[config.mk]
export PLATFORM = ihp-sg13g2
export DESIGN_NAME = mainfsm_ws
export DESIGN_NICKNAME = d
export VERILOG_FILES = /design/src/rtl/mainfsm_ws.sv
export SDC_FILE = /design/constraint.sdc
export NUM_CORES = 1
export LEC_CHECK = 0
export ABC_AREA = 1
export ABC_CLOCK_PERIOD_IN_PS = 1500
export BUFFER_PORTS_ARGS = -buffer_cell sg13g2_buf_2
export CORE_AREA = 18 18 81 84
export DETAILED_ROUTE_END_ITERATION = 12
export DIE_AREA = 0 0 99 102
export GPL_TIMING_DRIVEN = 0
export PLACE_DENSITY = 0.65
export REMOVE_ABC_BUFFERS = 1
export SLEW_MARGIN = 20
export SYNTH_ARGS = -nofsm -noshare
export SYNTH_HDL_FRONTEND = slang
export SYNTH_SLANG_ARGS = --single-unit
[constraint.sdc]
create_clock -name clk -period 1.5 [get_ports clk]
set_input_delay 0.3 -clock clk [delete_from_list [all_inputs] [get_ports clk]]
set_output_delay 0.3 -clock clk [all_outputs]
set_load 0.02 [all_outputs]
[src/rtl/mainfsm_ws.sv]
// Main multicycle controller FSM with memory wait-state handshake, timeout trap,
// iterative multiply phase and a sticky fault state.
module mainfsm_ws #(
  parameter int MEM_HANDSHAKE = 1,
  parameter int MUL_CYCLES    = 4,
  parameter int TIMEOUT       = 15,
  parameter int CNT_W         = 4
) (
  input  logic       clk,
  input  logic       reset,
  input  logic [1:0] Op,
  input  logic [5:0] Funct,
  input  logic       IsMul,
  input  logic       mem_ready,
  output logic       IRWrite,
  output logic       AdrSrc,
  output logic       NextPC,
  output logic       RegW,
  output logic       MemW,
  output logic       Branch,
  output logic       ALUOp,
  output logic [1:0] ALUSrcA,
  output logic [1:0] ALUSrcB,
  output logic [1:0] ResultSrc,
  output logic       MemReq,
  output logic       MulStart,
  output logic       Fault,
  output logic [3:0] state_o
);
  typedef enum logic [3:0] {
    FETCH = 4'd0, DECODE = 4'd1, MEMADR = 4'd2, MEMRD = 4'd3, MEMWB = 4'd4,
    MEMWR = 4'd5, EXECUTER = 4'd6, EXECUTEI = 4'd7, ALUWB = 4'd8, BRANCH = 4'd9,
    MULEX = 4'd10, MULWB = 4'd11, FAULT = 4'd12
  } state_t;

  localparam logic [CNT_W-1:0] TO_LAST  = CNT_W'(TIMEOUT - 1);
  localparam logic [CNT_W-1:0] MUL_LAST = CNT_W'(MUL_CYCLES - 1);

  state_t           state, state_nxt;
  logic [CNT_W-1:0] cnt, cnt_nxt;
  logic             ready, mem_state, timed_out;
  logic             unused_funct;

  assign unused_funct = ^Funct[4:1];
  assign ready     = (MEM_HANDSHAKE != 0) ? mem_ready : 1'b1;
  assign mem_state = (state == FETCH) || (state == MEMRD) || (state == MEMWR);
  // The count holds the number of not-ready cycles already spent, so this is the last allowed one.
  assign timed_out = !ready && (cnt == TO_LAST);

  always_ff @(posedge clk or negedge reset) begin
    if (!reset) begin
      state <= FETCH;
      cnt   <= '0;
    end else begin
      state <= state_nxt;
      cnt   <= cnt_nxt;
    end
  end

  always_comb begin
    state_nxt = state;
    case (state)
      FETCH:    if (ready) state_nxt = DECODE; else if (timed_out) state_nxt = FAULT;
      DECODE: begin
        case (Op)
          2'b00:   state_nxt = IsMul ? MULEX : (Funct[5] ? EXECUTEI : EXECUTER);
          2'b01:   state_nxt = MEMADR;
          2'b10:   state_nxt = BRANCH;
          default: state_nxt = FAULT;
        endcase
      end
      MEMADR:   state_nxt = Funct[0] ? MEMRD : MEMWR;
      MEMRD:    if (ready) state_nxt = MEMWB; else if (timed_out) state_nxt = FAULT;
      MEMWR:    if (ready) state_nxt = FETCH; else if (timed_out) state_nxt = FAULT;
      EXECUTER, EXECUTEI: state_nxt = ALUWB;
      MULEX:    if (cnt == MUL_LAST) state_nxt = MULWB;
      MEMWB, ALUWB, MULWB, BRANCH: state_nxt = FETCH;
      FAULT:    state_nxt = FAULT;
      default:  state_nxt = FAULT;
    endcase
  end

  always_comb begin
    cnt_nxt = '0;
    if (state_nxt == state) begin
      if ((mem_state && !ready) || (state == MULEX)) cnt_nxt = cnt + CNT_W'(1);
    end
  end

  always_comb begin
    IRWrite   = 1'b0;
    AdrSrc    = 1'b0;
    NextPC    = 1'b0;
    RegW      = 1'b0;
    MemW      = 1'b0;
    Branch    = 1'b0;
    ALUOp     = 1'b0;
    ALUSrcA   = 2'b00;
    ALUSrcB   = 2'b00;
    ResultSrc = 2'b00;
    MemReq    = 1'b0;
    MulStart  = 1'b0;
    Fault     = 1'b0;
    case (state)
      FETCH: begin
        MemReq = 1'b1; ALUSrcA = 2'b01; ALUSrcB = 2'b10; ResultSrc = 2'b10;
        IRWrite = ready; NextPC = ready;
      end
      DECODE:   begin ALUSrcA = 2'b01; ALUSrcB = 2'b10; ResultSrc = 2'b10; end
      MEMADR:   ALUSrcB = 2'b01;
      MEMRD:    begin MemReq = 1'b1; AdrSrc = 1'b1; end
      MEMWB:    begin RegW = 1'b1; ResultSrc = 2'b01; end
      MEMWR:    begin MemReq = 1'b1; AdrSrc = 1'b1; MemW = 1'b1; end
      EXECUTER: ALUOp = 1'b1;
      EXECUTEI: begin ALUSrcB = 2'b01; ALUOp = 1'b1; end
      ALUWB:    RegW = 1'b1;
      MULEX:    MulStart = (cnt == '0);
      MULWB:    begin RegW = 1'b1; ResultSrc = 2'b11; end
      BRANCH:   begin Branch = 1'b1; ResultSrc = 2'b10; ALUSrcA = 2'b10; ALUSrcB = 2'b01; end
      FAULT:    Fault = 1'b1;
      default:  Fault = 1'b1;
    endcase
  end

  assign state_o = state;
endmodule

==> metrics.txt <==
# TYPE chip_impl_metric gauge
chip_impl_info{name="status",value="finished, final reports clean"} 1
chip_impl_metric{name="synth_cell_types",unit=""} 21
chip_impl_metric{name="layout.filler_cells",unit=""} 286
chip_impl_metric{name="max-cap-violations",unit=""} 0
chip_impl_metric{name="post_cts_gate_resize_count",unit=""} 0
chip_impl_metric{name="nWellTaps",unit=""} 0
chip_impl_metric{name="ant_nets",unit=""} 0
chip_impl_metric{name="totalNegativeSetupSlack",unit="ns"} 0
chip_impl_metric{name="synth.avg_cell_area",unit="um^2"} 10.97
chip_impl_info{name="critical_path_start_end_classification",value="reg -> out"} 1
chip_impl_info{name="ys_dominant_reg_cell",value="dfrbpq_1"} 1
chip_impl_metric{name="dp_hpwl",unit="um"} 2660
chip_impl_metric{name="r2r_cell_count",unit=""} 9
chip_impl_metric{name="design.final.nets",unit=""} 168
chip_impl_info{name="worstSetupStartpointType",value="flip-flop"} 1
chip_impl_metric{name="number_of_max_fanout_violations_in_the_final_report",unit=""} 0
chip_impl_metric{name="drt-vias-per-instance",unit=""} 5.175
chip_impl_info{name="cts_tree",value="done"} 1
chip_impl_metric{name="yosysWarnings",unit=""} 1
chip_impl_metric{name="swShare",unit="%"} 45.43
chip_impl_metric{name="grt_pass1_vias",unit=""} 795
chip_impl_info{name="min-delay-path-class",value="reg -> reg"} 1
chip_impl_metric{name="hold_depth",unit=""} 1
chip_impl_metric{name="htree_levels",unit=""} 1
chip_impl_metric{name="wirelength",unit="um"} 3052
chip_impl_metric{name="gr-total-overflow",unit=""} 0
chip_impl_metric{name="irDropWorstVdd",unit="mV"} 4.159
chip_impl_metric{name="critPathRequiredTime",unit="ns"} 1.20
chip_impl_metric{name="internal_power",unit="uW"} 678.4
chip_impl_metric{name="gp_congestion",unit=""} 0.4896
chip_impl_metric{name="hold_violations",unit=""} 0
chip_impl_metric{name="dp.cells",unit=""} 151
chip_impl_metric{name="start_util",unit="%"} 34.75
chip_impl_metric{name="grt_first_pass_wirelength",unit="um"} 4953
chip_impl_metric{name="relSlewSlack",unit="%"} 92.38
chip_impl_metric{name="drt-wirelength-per-cell",unit="um"} 19.82
chip_impl_metric{name="hold_buffers",unit=""} 0
chip_impl_metric{name="netlist_instances",unit=""} 127
chip_impl_metric{name="final.min_clock_period",unit="ns"} 1.253
chip_impl_metric{name="numCtsBuffers",unit=""} 3
chip_impl_metric{name="sink_count_of_the_clock_tree",unit=""} 8
chip_impl_metric{name="number_of_antenna_violations_at_the_first_check_in_global_routing",unit=""} 0
chip_impl_metric{name="layout.cells.non_filler",unit=""} 154
chip_impl_info{name="endpoint_kind",value="primary output"} 1
chip_impl_metric{name="worst_clock_skew",unit="ns"} 0.002193
chip_impl_metric{name="fmax",unit="MHz"} 798.3
chip_impl_metric{name="wirelength_metal2",unit="um"} 1709
chip_impl_metric{name="synth.ff_latch_count",unit=""} 8
chip_impl_metric{name="critical_path_maximum_fanout",unit=""} 8
chip_impl_metric{name="setup_viol",unit=""} 0
chip_impl_metric{name="worst_ep_arrival_time",unit="ns"} 0.95
chip_impl_metric{name="globalRouteTotalUtil",unit="%"} 4.318
chip_impl_metric{name="floorplan.core_area",unit="um^2"} 4010
chip_impl_metric{name="post_route_drc_violation_count",unit=""} 0
chip_impl_metric{name="fp.dieH",unit="um"} 102
chip_impl_info{name="cts-root-buf",value="buf_2"} 1
chip_impl_metric{name="seq_power_share",unit="%"} 35.6
chip_impl_metric{name="synth_seq_area_share",unit="%"} 28.13
chip_impl_metric{name="worst_pin_slew",unit="ns"} 0.1910
chip_impl_metric{name="maxSlewViolCount",unit=""} 0
chip_impl_metric{name="pwr_density_cell",unit="nW/um^2"} 756.4
chip_impl_metric{name="total_switching_power",unit="uW"} 564.9
chip_impl_metric{name="grt_max_degree",unit=""} 9
chip_impl_metric{name="final_min_period_over_clock_period",unit="%"} 83.51
chip_impl_info{name="rsz_0062_raised_after_global_routing",value="false"} 1
chip_impl_metric{name="fraction_of_layout_instances_using_a_drive_strength_above_1",unit="%"} 36.36
chip_impl_metric{name="vias",unit=""} 797
chip_impl_metric{name="p_clk_share",unit="%"} 6.4
chip_impl_metric{name="power_leakage",unit="nW"} 150.3
chip_impl_metric{name="synth.cell_area",unit="um^2"} 1393
chip_impl_metric{name="route.metal3.wl",unit="um"} 1274
chip_impl_metric{name="firstDrtPassIters",unit=""} 4
chip_impl_metric{name="antenna_cells",unit=""} 0
chip_impl_metric{name="final_util",unit="%"} 41.00
chip_impl_metric{name="power.total",unit="mW"} 1.243
chip_impl_metric{name="boundaryPins",unit=""} 32
chip_impl_metric{name="num_rows",unit=""} 17
chip_impl_metric{name="metal4RoutedLength",unit="um"} 68
chip_impl_metric{name="flow.area_growth_from_synthesis",unit="%"} 17.97
chip_impl_metric{name="full_die_area",unit="um^2"} 10100
chip_impl_metric{name="cts_buffer_depth",unit=""} 2
chip_impl_metric{name="numPortBuffers",unit=""} 27
chip_impl_metric{name="stdcell_area",unit="um^2"} 1644
chip_impl_metric{name="overall_die_width",unit="um"} 99
chip_impl_metric{name="power.combinational.fraction",unit="%"} 58.0
chip_impl_metric{name="detailedRoute.firstIterationViolations",unit=""} 55
chip_impl_metric{name="placed_cell_area",unit="um^2"} 1617
chip_impl_metric{name="post_cts.repair.setup_buffers",unit=""} 0
chip_impl_metric{name="clk_pin_slew",unit="ns"} 0.05
chip_impl_metric{name="worst_skew_pair.late_latency",unit="ns"} 0.15
-- power groups by stage --
stage          combinational (mW)  sequential [mW]  clock [mW]
6_report                    0.721            0.443      0.0797
5_1_grt                     0.800            0.452      0.0923
4_1_cts                     0.729            0.444      0.0824
3_5_place_dp                0.727            0.446           0
3_3_place_gp                0.715            0.446           0
2_1_floorplan               0.464            0.452           0
-- routing by layer --
layer | vias to the layer above | share of wire, % | GRT usage [%]
Metal1 | 451 | - | -
Metal2 | 334 | 56 | 11.52
Metal3 | 12 | 42 | 6.280
Metal5 | - | 0 | 0
Metal4 | 0 | 2.2 | 0
-- synth_stat cells, types with 3 or more instances --
cell type	instances	area share, %
nor3_1	7	4.6
nor2_2	8	6.3
buf_1	3	1.6
dfrbpq_1	8	28
nand3_1	9	5.9
nor2_1	13	6.8
inv_1	15	5.9
nand2_2	8	6.3
nand2_1	33	17
inv_2	5	2.6
-- state kept, by name (all words and copies together), names as in the netlist --
| name | flops |
|---|---|
| state_o | 4 |
| cnt | 4 |
-- final cells by class --
type / instances / area, um^2 / area share, %
multi-input cells: 94 / 840.1 / 51.10
flip-flops and latches: 8 / 391.9 / 23.84
repair buffers: 27 / 244.9 / 14.90
inverters: 22 / 139.7 / 8.499
clock buffers: 3 / 27.22 / 1.656
-- cell usage in the layout, fill, tap and decap left out --
cell	instances
nand3_1	9
a21o_1	2
buf_2	30
inv_4	2
nand2_1	33
nor2b_1	2
a21oi_1	2
nor2_2	8
xor2_1	2
nor2b_2	2
nand2_2	8
nor2_1	13
inv_2	5
nor3_1	7
inv_1	15
dfrbpq_1	8
nor3_2	1
xnor2_1	1
a22oi_1	2
o21ai_1	1
nand2b_1	1
-- critical path, stage by stage (launching register included) --
cell and delay, ns:
dfrbpq_1 0.29, nand2_2 0.11, nor2_2 0.12, nand2_1 0.07
nor3_1 0.09, buf_2 0.13
-- final timing paths --
path / to / startpoint / slack (ns)
min: cnt[0] / cnt[0] / 0.36
max reg2reg: cnt[0] / state_o[3] / 0.32
max: MulStart / state_o[3] / 0.25
min reg2reg: cnt[0] / cnt[0] / 0.36
max in group asynchronous: cnt[3] / reset / 1.08
min in group asynchronous: state_o[2] / reset / 0.40
-- kinds of logic (layout without fill, tap and decap cells) --
logic type             after synthesis  count (layout)  synth area share (%)
AND/OR/NAND/NOR                     84              84                 51.83
buffers and inverters               25              52                 11.59
XOR/XNOR                             3               3                 3.125
AO/OA/AOI/OAI                        7               7                 5.333
flip-flops                           8               8                 28.13
-- through the flow --
step / hold WS, ns / setup WS, ns
3_3_place_gp: 0.3454 / 0.3191
4_1_cts: 0.3630 / 0.2240
5_1_grt: 0.3715 / 0.1280
2_1_floorplan: 0.3112 / 0.2920
6_report: 0.3606 / 0.2473
3_5_place_dp: 0.3519 / 0.2761
No activity file was read; power rests on OpenSTA's default activity.
